This run uses the IHP SG13G2 PDK with a modified .lib file. The gates' delay, capacitance and power values were changed, so the results differ from those of the original IHP SG13G2. The other PDK files (.lef, .gds, wire RC) are unchanged.

$ cat config.mk
export PLATFORM = ihp-sg13g2
export DESIGN_NAME = ex_muldiv_flat
export DESIGN_NICKNAME = d
export VERILOG_FILES = /design/src/rtl/ex_muldiv_if.sv /design/src/rtl/ex_muldiv.sv /design/src/flat_wrapper.sv
export SDC_FILE = /design/constraint.sdc
export NUM_CORES = 1
export LEC_CHECK = 0
export ABC_AREA = 1
export BUFFER_PORTS_ARGS = -buffer_cell sg13g2_buf_2
export CORE_ASPECT_RATIO = 1.4
export CORE_MARGIN = 22
export CORE_UTILIZATION = 35
export DETAILED_ROUTE_END_ITERATION = 12
export LIB_FILES = /design/modified/sg13g2_stdcell_typ_1p20V_25C.lib
export PLACE_DENSITY = 0.55
export SKIP_LAST_GASP = 1
export SYNTH_ARGS = -nofsm -noshare
export SYNTH_HDL_FRONTEND = slang
export SYNTH_SLANG_ARGS = --single-unit
$ cat constraint.sdc
create_clock -name CLK -period 7.83 [get_ports CLK]
set_input_delay 0.783 -clock CLK [delete_from_list [all_inputs] [get_ports CLK]]
set_output_delay 0.783 -clock CLK [all_outputs]
set_load 0.05 [all_outputs]
$ cat src/rtl/ex_muldiv_if.sv
// Operand/result bundle between the execute stage and the iterative multiply/divide unit.
interface ex_muldiv_if #(
  parameter int WIDTH = 32,
  parameter int TAGW  = 5
);
  logic             start;
  logic [1:0]       op;
  logic             flush;
  logic [WIDTH-1:0] a;
  logic [WIDTH-1:0] b;
  logic [TAGW-1:0]  dst;
  logic             busy;
  logic             stall;
  logic             done;
  logic [WIDTH-1:0] hi;
  logic [WIDTH-1:0] lo;
  logic [TAGW-1:0]  dst_out;

  modport master (
    output start, op, flush, a, b, dst,
    input  busy, stall, done, hi, lo, dst_out
  );

  modport slave (
    input  start, op, flush, a, b, dst,
    output busy, stall, done, hi, lo, dst_out
  );
endinterface

$ cat src/rtl/ex_muldiv.sv
// Iterative signed/unsigned multiply and divide for the execute stage.
// Works on operand magnitudes for WIDTH cycles, then applies the latched result signs.
module ex_muldiv #(
  parameter int WIDTH = 32,
  parameter int TAGW  = 5
) (
  input logic         CLK,
  input logic         nRST,
  ex_muldiv_if.slave  mdu
);

  localparam int CW = $clog2(WIDTH) + 1;

  typedef enum logic [1:0] {IDLE, RUN, FIX, DONE} state_t;

  state_t             state_q, state_d;
  logic [CW-1:0]      count_q, count_d;
  logic               isDiv_q, isDiv_d;
  logic               negRes_q, negRes_d;
  logic               negRem_q, negRem_d;
  logic [WIDTH-1:0]   addend_q, addend_d;
  logic [2*WIDTH-1:0] acc_q, acc_d;
  logic [TAGW-1:0]    dstReg_q, dstReg_d;
  logic [WIDTH-1:0]   hi_q, hi_d;
  logic [WIDTH-1:0]   lo_q, lo_d;
  logic [TAGW-1:0]    dstOut_q, dstOut_d;

  logic               signA, signB;
  logic [WIDTH-1:0]   aMag, bMag;
  logic [WIDTH:0]     mulSum;
  logic [WIDTH:0]     divShift;
  logic               divGe;
  logic [WIDTH-1:0]   divRem;
  logic [2*WIDTH-1:0] prodFix;
  logic [WIDTH-1:0]   quoFix, remFix;

  always_ff @(posedge CLK or negedge nRST) begin
    if (!nRST) begin
      state_q  <= IDLE;
      count_q  <= '0;
      isDiv_q  <= 1'b0;
      negRes_q <= 1'b0;
      negRem_q <= 1'b0;
      addend_q <= '0;
      acc_q    <= '0;
      dstReg_q <= '0;
      hi_q     <= '0;
      lo_q     <= '0;
      dstOut_q <= '0;
    end else begin
      state_q  <= state_d;
      count_q  <= count_d;
      isDiv_q  <= isDiv_d;
      negRes_q <= negRes_d;
      negRem_q <= negRem_d;
      addend_q <= addend_d;
      acc_q    <= acc_d;
      dstReg_q <= dstReg_d;
      hi_q     <= hi_d;
      lo_q     <= lo_d;
      dstOut_q <= dstOut_d;
    end
  end

  always_comb begin
    state_d  = state_q;
    count_d  = count_q;
    isDiv_d  = isDiv_q;
    negRes_d = negRes_q;
    negRem_d = negRem_q;
    addend_d = addend_q;
    acc_d    = acc_q;
    dstReg_d = dstReg_q;
    hi_d     = hi_q;
    lo_d     = lo_q;
    dstOut_d = dstOut_q;

    signA = mdu.op[0] & mdu.a[WIDTH-1];
    signB = mdu.op[0] & mdu.b[WIDTH-1];
    aMag  = signA ? -mdu.a : mdu.a;
    bMag  = signB ? -mdu.b : mdu.b;

    // Multiply keeps the partial sum in the upper half and shifts the multiplier out of the lower half;
    // divide keeps the partial remainder in the upper half and shifts quotient bits into the lower half.
    mulSum   = {1'b0, acc_q[2*WIDTH-1:WIDTH]} + {1'b0, (acc_q[0] ? addend_q : '0)};
    divShift = {acc_q[2*WIDTH-1:WIDTH], acc_q[WIDTH-1]};
    divGe    = (divShift >= {1'b0, addend_q});
    divRem   = divGe ? WIDTH'(divShift - {1'b0, addend_q}) : divShift[WIDTH-1:0];

    prodFix = negRes_q ? -acc_q : acc_q;
    quoFix  = negRes_q ? -acc_q[WIDTH-1:0] : acc_q[WIDTH-1:0];
    remFix  = negRem_q ? -acc_q[2*WIDTH-1:WIDTH] : acc_q[2*WIDTH-1:WIDTH];

    case (state_q)
      IDLE: begin
        if (mdu.start) begin
          isDiv_d  = mdu.op[1];
          negRes_d = signA ^ signB;
          negRem_d = signA;
          dstReg_d = mdu.dst;
          count_d  = '0;
          if (mdu.op[1] && (mdu.b == '0)) begin
            hi_d     = mdu.a;
            lo_d     = '1;
            dstOut_d = mdu.dst;
            state_d  = DONE;
          end else if (mdu.op[1]) begin
            acc_d    = {{WIDTH{1'b0}}, aMag};
            addend_d = bMag;
            state_d  = RUN;
          end else begin
            acc_d    = {{WIDTH{1'b0}}, bMag};
            addend_d = aMag;
            state_d  = RUN;
          end
        end
      end
      RUN: begin
        if (isDiv_q) begin
          acc_d = {divRem, acc_q[WIDTH-2:0], divGe};
        end else begin
          acc_d = {mulSum, acc_q[WIDTH-1:1]};
        end
        count_d = count_q + 1'b1;
        if (count_q == CW'(WIDTH - 1)) begin
          state_d = FIX;
        end
      end
      FIX: begin
        if (isDiv_q) begin
          hi_d = remFix;
          lo_d = quoFix;
        end else begin
          hi_d = prodFix[2*WIDTH-1:WIDTH];
          lo_d = prodFix[WIDTH-1:0];
        end
        dstOut_d = dstReg_q;
        state_d  = DONE;
      end
      DONE: begin
        state_d = IDLE;
      end
      default: begin
        state_d = IDLE;
      end
    endcase

    // A flush wins over everything except reset and must never publish a result.
    if (mdu.flush) begin
      state_d  = IDLE;
      hi_d     = hi_q;
      lo_d     = lo_q;
      dstOut_d = dstOut_q;
    end
  end

  assign mdu.busy    = (state_q == RUN) || (state_q == FIX);
  assign mdu.stall   = mdu.busy || (mdu.start && (state_q == IDLE) && !mdu.flush);
  assign mdu.done    = (state_q == DONE);
  assign mdu.hi      = hi_q;
  assign mdu.lo      = lo_q;
  assign mdu.dst_out = dstOut_q;

endmodule
$ cat src/flat_wrapper.sv
// flat-port wrapper written by rule: the top's interface ports become plain ports
module ex_muldiv_flat 
#(
  parameter int WIDTH = 32,
  parameter int TAGW  = 5
)
  (CLK, nRST, mdu_start, mdu_op, mdu_flush, mdu_a, mdu_b, mdu_dst, mdu_busy, mdu_stall, mdu_done, mdu_hi, mdu_lo, mdu_dst_out);
  ex_muldiv_if #(.WIDTH(WIDTH), .TAGW(TAGW)) mdu_i ();
  input logic CLK;
  input logic nRST;
  input wire logic [$bits(mdu_i.start)-1:0] mdu_start;
  input wire logic [$bits(mdu_i.op)-1:0] mdu_op;
  input wire logic [$bits(mdu_i.flush)-1:0] mdu_flush;
  input wire logic [$bits(mdu_i.a)-1:0] mdu_a;
  input wire logic [$bits(mdu_i.b)-1:0] mdu_b;
  input wire logic [$bits(mdu_i.dst)-1:0] mdu_dst;
  output wire logic [$bits(mdu_i.busy)-1:0] mdu_busy;
  output wire logic [$bits(mdu_i.stall)-1:0] mdu_stall;
  output wire logic [$bits(mdu_i.done)-1:0] mdu_done;
  output wire logic [$bits(mdu_i.hi)-1:0] mdu_hi;
  output wire logic [$bits(mdu_i.lo)-1:0] mdu_lo;
  output wire logic [$bits(mdu_i.dst_out)-1:0] mdu_dst_out;
  assign mdu_i.start = mdu_start;
  assign mdu_i.op = mdu_op;
  assign mdu_i.flush = mdu_flush;
  assign mdu_i.a = mdu_a;
  assign mdu_i.b = mdu_b;
  assign mdu_i.dst = mdu_dst;
  assign mdu_busy = mdu_i.busy;
  assign mdu_stall = mdu_i.stall;
  assign mdu_done = mdu_i.done;
  assign mdu_hi = mdu_i.hi;
  assign mdu_lo = mdu_i.lo;
  assign mdu_dst_out = mdu_i.dst_out;
  ex_muldiv #(.WIDTH(WIDTH), .TAGW(TAGW)) u_core (.CLK(CLK), .nRST(nRST), .mdu(mdu_i));
endmodule
$ cat ihp-sg13g2_excerpts/config.mk
# Some lines of ihp-sg13g2/config.mk
# The design's config.mk overrides what is set with ?=.
export DONT_USE_CELLS += \
sg13g2_lgcp_1 \
sg13g2_sighold \
sg13g2_slgcp_1 \
sg13g2_dfrbp_2
export IO_PLACER_V ?= Metal2
export IO_PLACER_H ?= Metal3
export CORE_MARGIN ?= 17.5
export PLACE_DENSITY ?= 0.65
export MIN_ROUTING_LAYER    ?= Metal2
export MAX_ROUTING_LAYER    ?= Metal5
$ cat ihp-sg13g2_excerpts/tech.lef
# Some lines of ihp-sg13g2/lef/sg13g2_tech.lef
LAYER Metal2
  TYPE ROUTING ;
  DIRECTION VERTICAL ;
  PITCH 0.48 ;
  WIDTH 0.20 ;
END Metal2
LAYER Metal3
  TYPE ROUTING ;
  DIRECTION HORIZONTAL ;
  PITCH 0.42 ;
  WIDTH 0.20 ;
END Metal3
LAYER Metal4
  TYPE ROUTING ;
  DIRECTION VERTICAL ;
  PITCH 0.48 ;
  WIDTH 0.20 ;
END Metal4
LAYER Metal5
  TYPE ROUTING ;
  DIRECTION HORIZONTAL ;
  PITCH 0.42 ;
  WIDTH 0.20 ;
END Metal5
# Some lines of ihp-sg13g2/lef/sg13g2_stdcell.lef
SITE CoreSite
  CLASS CORE ;
  SIZE 0.48 BY 3.78 ;
END CoreSite
$ cat ihp-sg13g2_excerpts/setRC.tcl
# Some lines of ihp-sg13g2/setRC.tcl
# Resistance in kohm and capacitance in pF, per um of wire. Final timing uses extracted values instead.
set_layer_rc -layer Metal2 -resistance 2.53519E-03 -capacitance 1.69121E-04
set_layer_rc -layer Metal3 -resistance 1.54329E-03 -capacitance 1.82832E-04
set_layer_rc -layer Metal4 -resistance 6.31424E-04 -capacitance 1.66454E-04
set_layer_rc -layer Metal5 -resistance 6.84051E-04 -capacitance 8.57431E-05
set_wire_rc -signal -resistance 2.07259E-03 -capacitance 1.73072E-04
set_wire_rc -clock -resistance 2.48603E-03 -capacitance 1.44812E-04
$ cat ihp-sg13g2_excerpts/modified/cells.lib
/* modified .lib (not the original values) */
/* Excerpt of the modified library that the flow read. It holds, for a selection of cell families,
   the type with the most instances after synthesis (run 1). Some cells of the worst setup path
   after layout (run 1) are included. Delay tables are given for some arcs of that path, cut to the
   rows and columns near its slews and loads. Of an arc's conditions, only those that set its delay
   on the path are kept. Further tables are examples, with their first few index points only. Other
   cells, attributes and tables are omitted. */
/* /design/modified/sg13g2_stdcell_typ_1p20V_25C.lib (modified) */
library (sg13g2_stdcell_typ_1p20V_25C) {
  delay_model : table_lookup;
  capacitive_load_unit (1,pf);
  leakage_power_unit : "1pW";
  time_unit : "1ns";
  voltage_unit : "1V";
  nom_voltage : 1.2;
  power_lut_template (POWER_7x7ds1) {
    variable_1 : input_transition_time;
    variable_2 : total_output_net_capacitance;
  }
  lu_table_template (TIMING_DELAY_7x7ds1) {
    variable_1 : input_net_transition;
    variable_2 : total_output_net_capacitance;
  }
  power_lut_template (passive_POWER_7x1ds1) {
    variable_1 : input_transition_time;
  }
  cell (sg13g2_a21oi_1) {
    area : 9.072;
    cell_leakage_power : 249.56;
    pin (Y) {
      direction : "output";
      function : "!((A1*A2)+B1)";
      timing () {
        related_pin : "A1";
        timing_sense : negative_unate;
        timing_type : combinational;
        cell_rise (TIMING_DELAY_7x7ds1) {
          index_1 ("0.0186, 0.0966, 0.174");
          index_2 ("0.001, 0.0234");
          values ( \
            "0.0356518, 0.135814", \
            "0.0552123, 0.160483", \
            "0.0659198, 0.181224" \
          );
        }
      }
      internal_power () {
        related_pin : "B1";
        rise_power (POWER_7x7ds1) {
          index_1 ("0.0186, 0.0966, 0.174");
          index_2 ("0.001, 0.0234, 0.039");
          values ( \
            "0.00222683, 0.00267113, 0.00263014", \
            "0.0021678, 0.00242401, 0.0024717", \
            "0.00232072, 0.002348, 0.00240708" \
          );
        }
      }
    }
    pin (A1) {
      direction : "input";
      capacitance : 0.00283308;
    }
    pin (A2) {
      direction : "input";
      capacitance : 0.00286652;
    }
    pin (B1) {
      direction : "input";
      capacitance : 0.00270559;
    }
  }
  cell (sg13g2_and2_1) {
    area : 9.072;
    cell_leakage_power : 158.251;
    pin (X) {
      direction : "output";
      function : "(A*B)";
      timing () {
        related_pin : "A";
        timing_sense : positive_unate;
        timing_type : combinational;
        cell_rise (TIMING_DELAY_7x7ds1) {
          index_1 ("0.0186, 0.0966");
          index_2 ("0.001, 0.0234, 0.039");
          values ( \
            "0.0503861, 0.102662, 0.135877", \
            "0.0748503, 0.127866, 0.161023" \
          );
        }
      }
    }
    pin (A) {
      direction : "input";
      capacitance : 0.00282224;
    }
    pin (B) {
      direction : "input";
      capacitance : 0.00281509;
    }
  }
  cell (sg13g2_buf_1) {
    area : 7.2576;
    cell_leakage_power : 148.928;
    pin (X) {
      direction : "output";
      function : "A";
      timing () {
        related_pin : "A";
        timing_sense : positive_unate;
        timing_type : combinational;
        cell_fall (TIMING_DELAY_7x7ds1) {
          index_1 ("0.0186, 0.0966");
          index_2 ("0.001, 0.0234, 0.039");
          values ( \
            "0.0395237, 0.0809182, 0.107081", \
            "0.064111, 0.106602, 0.132814" \
          );
        }
      }
    }
    pin (A) {
      direction : "input";
      capacitance : 0.00196915;
    }
  }
  cell (sg13g2_dfrbpq_1) {
    area : 48.9888;
    cell_leakage_power : 1087.4;
    pin (Q) {
      direction : "output";
      function : "IQ";
      timing () {
        related_pin : "CLK";
        timing_sense : non_unate;
        timing_type : rising_edge;
        cell_rise (TIMING_DELAY_7x7ds1) {
          index_1 ("0.0186, 0.0966");
          index_2 ("0.001, 0.0234");
          values ( \
            "0.131302, 0.186107", \
            "0.162862, 0.21815" \
          );
        }
      }
    }
    pin (CLK) {
      direction : "input";
      capacitance : 0.00299125;
      internal_power () {
        rise_power (passive_POWER_7x1ds1) {
          index_1 ("0.0186, 0.0966, 0.174");
          values ( \
            "0.0128143, 0.0123662, 0.0123968" \
          );
        }
      }
    }
    pin (D) {
      direction : "input";
      capacitance : 0.00153319;
    }
    pin (RESET_B) {
      direction : "input";
      capacitance : 0.00549359;
    }
    ff (IQ,IQN) {
      clear : "RESET_B'";
      clocked_on : "CLK";
      next_state : "D";
    }
  }
  cell (sg13g2_inv_1) {
    area : 5.4432;
    cell_leakage_power : 148.688;
    pin (Y) {
      direction : "output";
      function : "!(A)";
      timing () {
        related_pin : "A";
        timing_sense : negative_unate;
        timing_type : combinational;
        cell_fall (TIMING_DELAY_7x7ds1) {
          index_1 ("0.0186, 0.0966, 0.174, 0.3294");
          index_2 ("0.0234, 0.039");
          values ( \
            "0.0476178, 0.0703613", \
            "0.077781, 0.102618", \
            "0.100251, 0.129474", \
            "0.133874, 0.171572" \
          );
        }
      }
    }
    pin (A) {
      direction : "input";
      capacitance : 0.00332624;
    }
  }
  cell (sg13g2_mux2_1) {
    area : 18.144;
    cell_leakage_power : 322.704;
    pin (X) {
      direction : "output";
      function : "(!S*A0)+(S*A1)";
      timing () {
        related_pin : "A0";
        timing_sense : positive_unate;
        timing_type : combinational;
        cell_rise (TIMING_DELAY_7x7ds1) {
          index_1 ("0.0186, 0.0966");
          index_2 ("0.001, 0.0234");
          values ( \
            "0.074652, 0.141382", \
            "0.108209, 0.175254" \
          );
        }
      }
    }
    pin (A0) {
      direction : "input";
      capacitance : 0.00278055;
    }
    pin (A1) {
      direction : "input";
      capacitance : 0.00288461;
    }
    pin (S) {
      direction : "input";
      capacitance : 0.00505031;
    }
  }
  cell (sg13g2_nand2_1) {
    area : 7.2576;
    cell_leakage_power : 101.557;
    pin (Y) {
      direction : "output";
      function : "!(A*B)";
      timing () {
        related_pin : "A";
        timing_sense : negative_unate;
        timing_type : combinational;
        cell_fall (TIMING_DELAY_7x7ds1) {
          index_1 ("0.0186, 0.0966, 0.174, 0.3294");
          index_2 ("0.001, 0.0234, 0.039");
          values ( \
            "0.0289433, 0.119176, 0.180368", \
            "0.050814, 0.158975, 0.22097", \
            "0.0631418, 0.19315, 0.259382", \
            "0.0800006, 0.246869, 0.324568" \
          );
        }
      }
    }
    pin (A) {
      direction : "input";
      capacitance : 0.00343426;
    }
    pin (B) {
      direction : "input";
      capacitance : 0.00354396;
    }
  }
  cell (sg13g2_nor2_1) {
    area : 7.2576;
    cell_leakage_power : 173.31;
    pin (Y) {
      direction : "output";
      function : "!(A+B)";
      timing () {
        related_pin : "A";
        timing_sense : negative_unate;
        timing_type : combinational;
        cell_rise (TIMING_DELAY_7x7ds1) {
          index_1 ("0.0186, 0.0966, 0.174");
          index_2 ("0.001, 0.0234");
          values ( \
            "0.0360752, 0.148709", \
            "0.0564251, 0.175474", \
            "0.0674825, 0.198829" \
          );
        }
      }
    }
    pin (A) {
      direction : "input";
      capacitance : 0.00328393;
    }
    pin (B) {
      direction : "input";
      capacitance : 0.00315258;
    }
  }
  cell (sg13g2_nor3_2) {
    area : 16.3296;
    pin (Y) {
      direction : "output";
      function : "!(A+B+C)";
      timing () {
        related_pin : "C";
        timing_sense : negative_unate;
        timing_type : combinational;
        cell_rise (TIMING_DELAY_7x7ds1) {
          index_1 ("0.0186, 0.0966, 0.174");
          index_2 ("0.001, 0.0468");
          values ( \
            "0.0398162, 0.218032", \
            "0.0597936, 0.243242", \
            "0.0720603, 0.269565" \
          );
        }
      }
    }
    pin (A) {
      direction : "input";
      capacitance : 0.00622047;
    }
    pin (B) {
      direction : "input";
      capacitance : 0.00621194;
    }
    pin (C) {
      direction : "input";
      capacitance : 0.0060176;
    }
  }
  cell (sg13g2_o21ai_1) {
    area : 9.072;
    cell_leakage_power : 290.006;
    pin (Y) {
      direction : "output";
      function : "!((A1+A2)*B1)";
      timing () {
        related_pin : "B1";
        timing_sense : negative_unate;
        timing_type : combinational;
        when : "(!A1 * A2)";
        cell_fall (TIMING_DELAY_7x7ds1) {
          index_1 ("0.0186, 0.0966");
          index_2 ("0.001, 0.0234, 0.039");
          values ( \
            "0.0247313, 0.101591, 0.153645", \
            "0.0415681, 0.133573, 0.18641" \
          );
        }
      }
      internal_power () {
        related_pin : "B1";
        rise_power (POWER_7x7ds1) {
          index_1 ("0.0186, 0.0966, 0.174");
          index_2 ("0.001, 0.0234, 0.039");
          values ( \
            "0.00184697, 0.00240706, 0.00239875", \
            "0.00167971, 0.00214965, 0.00219215", \
            "0.00184142, 0.00199189, 0.0021406" \
          );
        }
      }
    }
    pin (A1) {
      direction : "input";
      capacitance : 0.00273096;
    }
    pin (A2) {
      direction : "input";
      capacitance : 0.00270589;
    }
    pin (B1) {
      direction : "input";
      capacitance : 0.0025998;
    }
  }
  cell (sg13g2_or2_1) {
    area : 9.072;
    cell_leakage_power : 151.661;
    pin (X) {
      direction : "output";
      function : "(A+B)";
      timing () {
        related_pin : "A";
        timing_sense : positive_unate;
        timing_type : combinational;
        cell_rise (TIMING_DELAY_7x7ds1) {
          index_1 ("0.0186, 0.0966");
          index_2 ("0.001, 0.0234, 0.039");
          values ( \
            "0.047348, 0.102766, 0.13925", \
            "0.0785655, 0.134424, 0.170952" \
          );
        }
      }
    }
    pin (A) {
      direction : "input";
      capacitance : 0.001975;
    }
    pin (B) {
      direction : "input";
      capacitance : 0.0018377;
    }
  }
  cell (sg13g2_xnor2_1) {
    area : 14.5152;
    cell_leakage_power : 259.04;
    pin (Y) {
      direction : "output";
      function : "!(A^B)";
      timing () {
        related_pin : "A";
        timing_sense : non_unate;
        timing_type : combinational;
        cell_rise (TIMING_DELAY_7x7ds1) {
          index_1 ("0.0186, 0.0966, 0.174");
          index_2 ("0.001, 0.0234, 0.039");
          values ( \
            "0.0348135, 0.119306, 0.176862", \
            "0.0524402, 0.139893, 0.197683", \
            "0.0633902, 0.157675, 0.215964" \
          );
        }
      }
    }
    pin (A) {
      direction : "input";
      capacitance : 0.00680237;
    }
    pin (B) {
      direction : "input";
      capacitance : 0.00615686;
    }
  }
}
(results with the modified .lib)
* The excerpt's cells in the synthesized netlist (run 1)
** Instances and area
- a21oi_1 :: count 347, total area 3148.0 sq um
- nor2_1 :: count 324, total area 2351.5 sq um
- inv_1 :: count 285, total area 1551.3 sq um
- o21ai_1 :: count 276, total area 2503.9 sq um
- nand2_1 :: count 208, total area 1509.6 sq um
- dfrbpq_1 :: count 181, total area 8867.0 sq um
- buf_1 :: count 142, total area 1030.6 sq um
- xnor2_1 :: count 91, total area 1320.9 sq um
- and2_1 :: count 15, total area 136.1 sq um
- mux2_1 :: count 12, total area 217.7 sq um
- nor3_2 :: count 7, total area 114.3 sq um
- or2_1 :: count 1, total area 9.1 sq um
- types not in the excerpt (21) :: count 356, total area 3822.5 sq um
- all cells :: count 2245, total area 26582.4 sq um

* Slew, load and delay along the final worst setup path (run 1)
Extracted parasitics: loads include the wires, and delays are computed at the effective capacitance, not at the whole load.
** Start of the path
- Path type :: input -> register
- Arrival at the input port :: 0.7830 ns
** Arc by arc
- buf_2 :: timing arc A to X, transitions fall to fall, wire delay to the input 0.0000 ns, input slew 0.0001 ns, output load 0.0127 pF, cell delay 0.0509 ns
- nor2_1 :: timing arc A to Y, transitions fall to rise, wire delay to the input 0.0001 ns, input slew 0.0232 ns, output load 0.0122 pF, cell delay 0.0937 ns
- nand3_1 :: timing arc A to Y, transitions rise to fall, wire delay to the input 0.0001 ns, input slew 0.0992 ns, output load 0.0188 pF, cell delay 0.1797 ns
- nor3_2 :: timing arc C to Y, transitions fall to rise, wire delay to the input 0.0004 ns, input slew 0.1717 ns, output load 0.0134 pF, cell delay 0.1248 ns
- nand2_1 :: timing arc A to Y, transitions rise to fall, wire delay to the input 0.0002 ns, input slew 0.1148 ns, output load 0.0100 pF, cell delay 0.0993 ns
- nor3_1 :: timing arc C to Y, transitions fall to rise, wire delay to the input 0.0001 ns, input slew 0.0780 ns, output load 0.0071 pF, cell delay 0.1112 ns
- nor2b_1 :: timing arc B_N to Y, transitions rise to rise, wire delay to the input 0.0000 ns, input slew 0.1108 ns, output load 0.0131 pF, cell delay 0.1551 ns
- nand2_1 :: timing arc A to Y, transitions rise to fall, wire delay to the input 0.0001 ns, input slew 0.1072 ns, output load 0.0044 pF, cell delay 0.0694 ns
- nor2_1 :: timing arc B to Y, transitions fall to rise, wire delay to the input 0.0000 ns, input slew 0.0495 ns, output load 0.0086 pF, cell delay 0.0781 ns
- nand2_1 :: timing arc A to Y, transitions rise to fall, wire delay to the input 0.0001 ns, input slew 0.0772 ns, output load 0.0143 pF, cell delay 0.1070 ns
- nor4_1 :: timing arc D to Y, transitions fall to rise, wire delay to the input 0.0002 ns, input slew 0.0945 ns, output load 0.0175 pF, cell delay 0.2525 ns
- nand2_1 :: timing arc A to Y, transitions rise to fall, wire delay to the input 0.0004 ns, input slew 0.2920 ns, output load 0.0149 pF, cell delay 0.1742 ns
- [... 7 more ...]
- nand2_1 :: timing arc A to Y, transitions rise to fall, wire delay to the input 0.0001 ns, input slew 0.0809 ns, output load 0.0137 pF, cell delay 0.1054 ns
- nor3_2 :: timing arc C to Y, transitions fall to rise, wire delay to the input 0.0002 ns, input slew 0.0915 ns, output load 0.0363 pF, cell delay 0.1985 ns
- nor2_1 :: timing arc B to Y, transitions rise to fall, wire delay to the input 0.0021 ns, input slew 0.2209 ns, output load 0.0098 pF, cell delay 0.0881 ns
- nor2_2 :: timing arc B to Y, transitions fall to rise, wire delay to the input 0.0001 ns, input slew 0.0627 ns, output load 0.0404 pF, cell delay 0.1448 ns
- inv_1 :: timing arc A to Y, transitions rise to fall, wire delay to the input 0.0006 ns, input slew 0.1551 ns, output load 0.0296 pF, cell delay 0.1056 ns
- buf_1 :: timing arc A to X, transitions fall to fall, wire delay to the input 0.0007 ns, input slew 0.0787 ns, output load 0.0356 pF, cell delay 0.1209 ns
- buf_1 :: timing arc A to X, transitions fall to fall, wire delay to the input 0.0007 ns, input slew 0.0870 ns, output load 0.0246 pF, cell delay 0.1052 ns
- buf_1 :: timing arc A to X, transitions fall to fall, wire delay to the input 0.0003 ns, input slew 0.0620 ns, output load 0.0300 pF, cell delay 0.1059 ns
- buf_1 :: timing arc A to X, transitions fall to fall, wire delay to the input 0.0008 ns, input slew 0.0742 ns, output load 0.0304 pF, cell delay 0.1108 ns
- buf_1 :: timing arc A to X, transitions fall to fall, wire delay to the input 0.0001 ns, input slew 0.0751 ns, output load 0.0206 pF, cell delay 0.0942 ns
- nand2_1 :: timing arc A to Y, transitions fall to rise, wire delay to the input 0.0001 ns, input slew 0.0543 ns, output load 0.0046 pF, cell delay 0.0426 ns
- o21ai_1 :: timing arc B1 to Y, transitions rise to fall, wire delay to the input 0.0000 ns, input slew 0.0336 ns, output load 0.0039 pF, cell delay 0.0382 ns
** End of the path
- Arrival time :: 4.3834 ns
- Data required time :: 7.9351 ns
- Slack :: 3.5517 ns

(results with the modified .lib)
==> flow_summary.ini, run 1 <==
[status]
run_status = finished with violations
violations_in_the_final_reports = max-fanout violations

[finish]
fillCellCount = 4974
leading_cell_type_in_the_layout_fill_and_taps_excluded = a21oi_1
postLayoutCellArea_um2 = 30200
antenna_cells = 0
nets = 2526
final_layout_size_suffix_gt1_share_pct = 10.2
non_filler_instance_count_after_layout = 2460
commonest_non_fill_non_tap_cells_in_the_layout = 347 x a21oi_1, 324 x nor2_1, 285 x inv_1
layout_overhead_on_the_synthesized_area_pct = 13.5

[clocking]
cts-root-to-sink-buffers = 3
htree_levels = 5
post_cts_resized = 0
tritoncts.num_buffers = 49
tritoncts_clock_tree = done
worst_setup_hold_path_clk_slew_ns = 0.02
cts_root_buffer = buf_16
post-cts-setup-buffer-count = 0
clock_sinks = 181
worst_skew_pair.late_latency_ns = 0.21
hold_buffers = 0

[timing]
fin_hold_ws_ns = 0.229
fin_crit_ns = 4.28
timing.fmax_ghz = 0.234
layout_worst_path_cycle_share_pct = 54.6
timing.final.max_slew_violations = 0
max_fanout_violation_count = 1
finalHoldViolations = 0
worst_clock_skew_ns = 0.00485
tightest_pin_transition_ns = 0.422
post-route-worst-setup-slack_ns = 3.55
max-slew-margin-rel_pct = 83.2
setup_viol = 0
tns_ns = 0
rsz0062_at_grt = no

[global_routing]
grt.total_usage_pct = 9.31
grt_remaining_overflow = 0
global_route.usage.metal4_pct = 0.447
gr-max-usage-layer = Metal2
antenna_violations_before_repair = 0
grtUsagemetal3_pct = 15.3
grt.metal2_usage_pct = 22.2
largest_net_degree_at_the_start_of_global_routing = 17
first_pass_grt_wire_length_mm = 110
vias_in_the_first_global_route = 15500

[route]
ant_nets = 0
dr_total_vias = 15600
route.detailed.wl_per_inst_um = 29.6
detail_route.first_pass.iterations = 5
routed_wirelength_mm = 72.8
number_of_design_rule_violations_left_after_detail_routing = 0
route.detailed.vias_per_inst = 6.35
drt_iter0_markers = 845

[power_and_ir_drop]
p_sw_w = 0.00223
clkPwrFrac_pct = 23.7
p_sw_share_pct = 36.2
power.ir.vdd_worst_mv = 2.53
seq_power_share_pct = 36.8
power_density_nw_per_um2 = 204
total_leakage_power_nw = 4870
cellInternalPower_w = 0.00392
combinationalPowerShare_pct = 39.5

[synth]
synth_area_um2 = 26600
yosys_warnings = 1
ys_dominant_reg_cell = dfrbpq_1
total_nets_after_synthesis = 2320
synthesis.instances = 2245
synth_seq_cells = 181
ys_seq_area_share_pct = 33.4
netlist-cell-type-count = 33
synth.avg_cell_area_um2 = 11.8

[worst_setup_path]
worst_ep_required_time_ns = 7.94
regToRegStartpoint = u_core.acc_q[31]
worst-path-max-fanout = 8
ff2ff_path_depth = 32
worstReg2RegEnd = u_core.acc_q[58]
critPathLaunchType = input pin
cpMaxStageDelayCell = nor4_1
critical_path.max_stage_delay_ns = 0.25
critPathArrivalTime_ns = 4.38
endpoint_kind = flop
worstSetupPathType = in2reg
critical_path.most_common_cell = nand2_1
internal_reg_to_reg_setup_slack_ns = 3.76

[worst_hold_path]
hold_path.startpoint = u_core.mdu.hi[0]
hold_end = u_core.mdu.hi[0]
whs_path_depth = 2
min_delay_worst_type = reg2reg

[placement]
dp_slack_ns = 3.29
post-place-cells = 2400
portBuffers = 146
cell_area_placed_um2 = 27800
detailedPlacementHpwl_mm = 59.9
routabilityCongestion = 0.532

[floorplanning]
core_area_um2 = 75700
initial_core_util_pct = 35.1
taps = 0
floorplan.rows = 86
io-pin-count = 147
die_height_um = 370
die_area_um2 = 102000
die_width_um = 277

[flow_run]
max_cap_viol_count = 0
synthesized netlist by cell type (3+ instances only):
cell type,count,area (µm²)
a21oi_1,347,3150
nor2_1,324,2350
inv_1,285,1550
o21ai_1,276,2500
nand2_1,208,1510
dfrbpq_1,181,8870
buf_1,142,1030
xnor2_1,91,1320
nor3_1,79,717
a22oi_1,59,640
xor2_1,32,464
buf_2,29,263
nand2b_1,28,254
nand3_1,24,218
nor2b_1,23,209
and2_1,15,136
nor2_2,14,152
mux2_1,12,218
nor4_1,12,131
buf_4,11,160
nand2_2,11,120
and3_1,9,114
nor3_2,7,114
a21oi_2,5,72.6
a21o_1,4,50.8
nor4_2,4,87.1
a221oi_1,3,43.5
buf_8,3,70.8
inv_2,3,21.8
layer usage:
metal | wire length [µm] | share of wire, % | vias up
Metal4 | 4120 | 5.7 | 6
Metal5 | 103 | 0.14 | -
Metal3 | 33300 | 46 | 555
Metal1 | - | - | 7857
Metal2 | 35300 | 48 | 7195
kinds of logic (layout without fill, tap and decap cells):
family	count (synthesis)	in the layout	synth area share (%)
flops	181	181	33.4
buf+inv	474	689	11.7
xor+xnor	123	123	6.72
simple gates	761	761	23.1
mux	12	12	0.819
compound gates	694	694	24.3
stage by stage:
stage / total power [W] / utilization (%)
3_5_place_dp: 0.00469 / 36.7
6_report: 0.00616 / 39.9
4_1_cts: 0.00616 / 39.9
5_1_grt: 0.00651 / 39.9
3_3_place_gp: 0.00467 / 36.7
2_1_floorplan: 0.00400 / -
sequential cells by signal (all words and copies together), names as in the netlist, 2 cells and up:
signal	count
u_core.mdu.dst_out	5
u_core.mdu.hi	32
u_core.acc_q	64
u_core.mdu.lo	32
u_core.addend_q	32
u_core.dstReg_q	5
u_core.count_q	6
u_core.state_q	2
power groups by stage:
stage / sequential, W / clock [W] / combinational [W]
final: 0.00227 / 0.00146 / 0.00243
after global routing: 0.00231 / 0.00150 / 0.00269
after CTS: 0.00227 / 0.00146 / 0.00243
after detailed placement: 0.00227 / 0 / 0.00241
after global placement: 0.00227 / 0 / 0.00240
after floorplan: 0.00238 / 0 / 0.00162
worst max-delay path by stage:
stage                        start                 to  slack [ns]  cells past startpoint
final                     mdu_b[1]  u_core.mdu.hi[20]        3.55                     31
after CTS                 mdu_b[0]  u_core.mdu.hi[20]        3.52                     31
after detailed placement  mdu_b[0]  u_core.mdu.hi[20]        3.29                     31
after global routing      mdu_b[0]  u_core.mdu.hi[20]        3.04                     31
after floorplan           mdu_b[1]  u_core.mdu.lo[11]        4.64                     25
after global placement    mdu_b[1]  u_core.mdu.hi[21]        3.39                     31
critical path, delay by kind of cell:
family | cells | cell delay [ns]
AOI/OAI and AO/OA | 1 | 0.04
buffers and inverters | 7 | 0.70
and+or+nand+nor | 23 | 2.86
layout make-up:
cell class,instances,area [µm²],share of cell area [%]
Sequential cell,181,8870,29.4
Clock buffer,60,2380,7.89
Inverter,289,1580,5.25
Multi-Input combinational cell,1590,14600,48.4
Timing Repair Buffer,340,2730,9.06
No activity file was read; power rests on OpenSTA's default activity.
==> inputs of run 2 (changes only) <==
==> constraint.sdc (replaced) <==
create_clock -name CLK -period 4.3 [get_ports CLK]
set_input_delay 0.43 -clock CLK [delete_from_list [all_inputs] [get_ports CLK]]
set_output_delay 0.43 -clock CLK [all_outputs]
set_load 0.05 [all_outputs]
(results with the modified .lib)
==> run 2 against run 1 <==
The flow still finishes with violations (max-fanout violations); clock skew grew 0.0021 ns; via count shrank 0.34%; first-iteration DRC count increased by 9.8%; clock power is 82% higher; utilization is essentially flat; wire length down 0.23%; critical path depth grew 1; combinational power grew 83%; clock-buffer cell count unchanged; sequential cell count unchanged; largest cell class unchanged; largest power group unchanged.
==> flow_summary.ini, run 2 (synthesis results as in run 1) <==
[clocking]
clock_sinks = 181
worst_setup_hold_path_clk_slew_ns = 0.02
post-cts-setup-buffer-count = 0
tritoncts_clock_tree = done
hold_buffers = 0
cts_root_buffer = buf_16
tritoncts.num_buffers = 49
post_cts_resized = 0
htree_levels = 5
cts-root-to-sink-buffers = 3
worst_skew_pair.late_latency_ns = 0.21

[timing]
tns_ns = 0
worst_clock_skew_ns = 0.00695
rsz0062_at_grt = no
fin_crit_ns = 3.76
tightest_pin_transition_ns = 0.372
timing.final.max_slew_violations = 0
layout_worst_path_cycle_share_pct = 87.4
finalHoldViolations = 0
timing.fmax_ghz = 0.266
max_fanout_violation_count = 1
post-route-worst-setup-slack_ns = 0.543
max-slew-margin-rel_pct = 85.2
setup_viol = 0

[route]
routed_wirelength_mm = 72.6
ant_nets = 0
route.metal3.wl_mm = 33.3
route.detailed.vias_per_inst = 6.32
number_of_design_rule_violations_left_after_detail_routing = 0
drt-metal2-wl_mm = 35.0
route.detailed.wl_per_inst_um = 29.5
wl_metal4_mm = 4.22
detail_route.first_pass.iterations = 4
drt_iter0_markers = 928
dr_total_vias = 15600

[global_routing]
grt_remaining_overflow = 0
antenna_violations_before_repair = 0
first_pass_grt_wire_length_mm = 109
grt.total_usage_pct = 9.23
largest_net_degree_at_the_start_of_global_routing = 17
vias_in_the_first_global_route = 15400

[placement]
routabilityCongestion = 0.535
detailedPlacementHpwl_mm = 59.8
portBuffers = 146
dp_slack_ns = 0.417

[finish]
commonest_non_fill_non_tap_cells_in_the_layout = 347 x a21oi_1, 324 x nor2_1, 285 x inv_1
antenna_cells = 0
layout_overhead_on_the_synthesized_area_pct = 13.6
fillCellCount = 4996
final_core_utilization_pct = 39.9
final_layout_size_suffix_gt1_share_pct = 10.4
largest_register_ff_count = 64
leading_cell_type_in_the_layout_fill_and_taps_excluded = a21oi_1
nets = 2528
regMostFlops = u_core.acc_q

[worst_setup_path]
worst_ep_required_time_ns = 4.40
worstSetupPathType = reg2reg
ff2ff_path_depth = 32
critPathArrivalTime_ns = 3.85
worst-path-max-fanout = 8
endpoint_kind = flop
critPathLaunchType = flop
critical_path.max_stage_delay_ns = 0.27
cpMaxStageDelayCell = a21oi_1
critical_path.most_common_cell = a21oi_1

[power_and_ir_drop]
power_density_nw_per_um2 = 372
total_leakage_power_nw = 4860
power.ir.vdd_worst_mv = 6.28

[worst_hold_path]
min_delay_worst_type = reg2reg
whs_path_depth = 2

[floorplanning]
floorplan.rows = 86
die_height_um = 370
core_area_um2 = 75700
initial_core_util_pct = 35.1
io-pin-count = 147
die_width_um = 277
taps = 0
die_area_um2 = 102000

[status]
violations_in_the_final_reports = max-fanout violations
run_status = finished with violations

[flow_run]
max_cap_viol_count = 0
[run 2: cell types whose count changed in the layout (fill, tap and decap cells not counted), sizes merged]
cell / delta
buf: +2
[run 2: path summary, 6_finish.rpt]
kind | endpoint | slack [ns] | from
setup / recovery | u_core.acc_q[0] | 0.54 | u_core.acc_q[31]
hold / removal | u_core.mdu.hi[7] | 0.23 | u_core.mdu.hi[7]
setup reg to reg | u_core.acc_q[0] | 0.54 | u_core.acc_q[31]
hold reg to reg | u_core.mdu.hi[7] | 0.23 | u_core.mdu.hi[7]
max in group asynchronous | u_core.mdu.lo[29] | 2.78 | nRST
min in group asynchronous | u_core.count_q[2] | 0.43 | nRST
[run 2: worst max-delay path: cells and delay by family (launching register included)]
| family | cells | cell delay [ns] |
|---|---|---|
| compound gates | 18 | 1.96 |
| buf+inv | 2 | 0.28 |
| flops | 1 | 0.21 |
| simple gates | 12 | 1.17 |
[run 2: cell type report]
type	instances	area, µm²	share of cell area, %
Sequential cell	181	8870	29.4
Inverter	289	1580	5.25
Multi-Input combinational cell	1590	14600	48.4
Clock buffer	60	2380	7.89
Timing Repair Buffer	342	2750	9.12
[run 2: routing by layer]
metal / GRT usage (%) / vias up / part of all wire, %
Metal5: 0 / - / 0.14
Metal4: 0.581 / 6 / 5.8
Metal3: 15.0 / 504 / 46
Metal2: 22.1 / 7178 / 48
Metal1: - / 7872 / -
[run 2: per-stage QoR]
stage	cells	area, µm²	hold slack, ns	total power (W)
2_1_floorplan	2245	26600	0.215	0.00728
3_5_place_dp	2402	27800	0.226	0.00855
4_1_cts	2462	30200	0.230	0.0112
6_report	2462	30200	0.229	0.0112
5_1_grt	2462	30200	0.242	0.0119
3_3_place_gp	2402	27800	0.223	0.00852
[run 2: power breakdown]
part / switching (W) / total [W] / internal, W
registers: 0.000403 / 0.00413 / 0.00373
logic: 0.00302 / 0.00445 / 0.00143
clock network: 0.000655 / 0.00265 / 0.00199
total: 0.00408 / 0.0112 / 0.00715
==> inputs of run 3 (changes only) <==
--- a/config.mk
+++ b/config.mk
@@ -10,6 +10,7 @@
 export CORE_ASPECT_RATIO = 1.4
 export CORE_MARGIN = 22
 export CORE_UTILIZATION = 35
+export CTS_BUF_LIST = sg13g2_buf_4 sg13g2_buf_8
 export DETAILED_ROUTE_END_ITERATION = 12
 export LIB_FILES = /design/modified/sg13g2_stdcell_typ_1p20V_25C.lib
 export PLACE_DENSITY = 0.55
(results with the modified .lib)
==> run 3 against run 2 <==
The run still ends with max-fanout violations unresolved; wire length shrank 0.63%; combinational power is essentially flat; total power shrank 9.6%; worst hold slack is essentially flat; clock power shrank 40%; sequential share of layout area grew 1.1 points; clock-buffer cell count is the same; via count is essentially flat; global-route usage shrank 0.073 points; utilization shrank 1.4 points; worst setup slack gained 0.026 ns; cell count is the same; largest power group unchanged.
==> flow_summary.ini, run 3 (synthesis results as in run 1) <==
[power_and_ir_drop]
total_leakage_power_nw = 4920
power_density_nw_per_um2 = 349
power.ir.vdd_worst_mv = 11.4

[route]
ant_nets = 0
route.metal3.wl_mm = 33.3
number_of_design_rule_violations_left_after_detail_routing = 0
routed_wirelength_mm = 72.2
drt_iter0_markers = 989
route.detailed.vias_per_inst = 6.32
drt-metal2-wl_mm = 34.8
detail_route.first_pass.iterations = 5
dr_total_vias = 15600
wl_metal4_mm = 4.03
route.detailed.wl_per_inst_um = 29.3

[worst_setup_path]
startpoint = u_core.acc_q[31]
worst-path-max-fanout = 8
critical_path.max_stage_delay_ns = 0.26
worstSetupPathType = reg2reg
critPathLaunchType = flop
endpoint_kind = flop
critPathArrivalTime_ns = 3.85
worst_ep_required_time_ns = 4.42
cpMaxStageDelayCell = a21oi_1
critical_path.most_common_cell = a21oi_1
regToRegStartpoint = u_core.acc_q[31]

[global_routing]
grt.metal2_usage_pct = 21.9
grt_remaining_overflow = 0
grtUsagemetal3_pct = 15.1
first_pass_grt_wire_length_mm = 108
global_route.usage.metal4_pct = 0.376
vias_in_the_first_global_route = 15400
antenna_violations_before_repair = 0
largest_net_degree_at_the_start_of_global_routing = 17
gr-max-usage-layer = Metal2
grt.total_usage_pct = 9.15

[floorplanning]
die_height_um = 370
initial_core_util_pct = 35.1
die_width_um = 277
core_area_um2 = 75700
floorplan.rows = 86
io-pin-count = 147
taps = 0
die_area_um2 = 102000

[worst_hold_path]
hold_path.startpoint = u_core.mdu.hi[15]
min_delay_worst_type = reg2reg

[clocking]
htree_levels = 5
worst_setup_hold_path_clk_slew_ns = 0.02
cts_root_buffer = buf_8
post-cts-setup-buffer-count = 0
worst_skew_pair.late_latency_ns = 0.23
cts-root-to-sink-buffers = 3
hold_buffers = 0
clock_sinks = 181
tritoncts_clock_tree = done
post_cts_resized = 0
tritoncts.num_buffers = 49

[timing]
fin_crit_ns = 3.73
timing.final.max_slew_violations = 0
rsz0062_at_grt = no
post-route-worst-setup-slack_ns = 0.569
worst_clock_skew_ns = 0.00908
setup_viol = 0
timing.fmax_ghz = 0.268
layout_worst_path_cycle_share_pct = 86.8
max-slew-margin-rel_pct = 85.8
finalHoldViolations = 0
max_fanout_violation_count = 1
tns_ns = 0
tightest_pin_transition_ns = 0.356

[finish]
nets = 2528
final_layout_size_suffix_gt1_share_pct = 10.4
regMostFlops = u_core.acc_q
largest_register_ff_count = 64
leading_cell_type_in_the_layout_fill_and_taps_excluded = a21oi_1
layout_overhead_on_the_synthesized_area_pct = 9.58
antenna_cells = 0
commonest_non_fill_non_tap_cells_in_the_layout = 347 x a21oi_1, 324 x nor2_1, 285 x inv_1

[placement]
detailedPlacementHpwl_mm = 59.8
routabilityCongestion = 0.535
portBuffers = 146
dp_slack_ns = 0.417

[status]
run_status = finished with violations
violations_in_the_final_reports = max-fanout violations

[flow_run]
max_cap_viol_count = 0
-- run 3: area by class of cell --
cell class | count | area [µm²]
Sequential cell | 181 | 8870
Fill cell | 5078 | 46500
Timing Repair Buffer | 342 | 2750
Clock buffer | 60 | 1320
Inverter | 289 | 1580
Multi-Input combinational cell | 1590 | 14600
-- run 3: final timing paths --
kind	endpoint	slack, ns	cells after the start
worst max-delay path	u_core.acc_q[0]	0.57	32
worst min-delay path	u_core.mdu.hi[15]	0.23	2
worst max register to register	u_core.acc_q[0]	0.57	32
worst min register to register	u_core.mdu.hi[15]	0.23	2
max in group asynchronous	u_core.mdu.lo[29]	2.79	7
min in group asynchronous	u_core.count_q[2]	0.41	1
-- run 3: stage by stage --
stage / area, µm² / utilization, % / power, W / hold slack [ns] / cells
6_report: 29100 / 38.5 / 0.0102 / 0.230 / 2462
5_1_grt: 29100 / 38.5 / 0.0108 / 0.244 / 2462
4_1_cts: 29100 / 38.5 / 0.0102 / 0.231 / 2462
3_5_place_dp: 27800 / 36.8 / 0.00855 / 0.226 / 2402
3_3_place_gp: 27800 / 36.8 / 0.00852 / 0.223 / 2402
2_1_floorplan: 26600 / - / 0.00728 / 0.215 / 2245
-- run 3: report_power, final --
part,switching (W),internal (W)
combinational,0.00301,0.00143
clock,0.000528,0.00106
sequential,0.000402,0.00372
-- run 3: routing by layer --
layer / vias up / share of wire (%)
Metal5: - / 0.097
Metal4: 6 / 5.6
Metal3: 542 / 46
Metal2: 7148 / 48
Metal1: 7870 / -
-- run 3: worst max-delay path, delay by kind of cell, from the launching register on --
family	cells	cell delay, ns
DFF	1	0.22
buffers and inverters	2	0.29
and+or+nand+nor	12	1.15
AOI/OAI and AO/OA	18	1.95
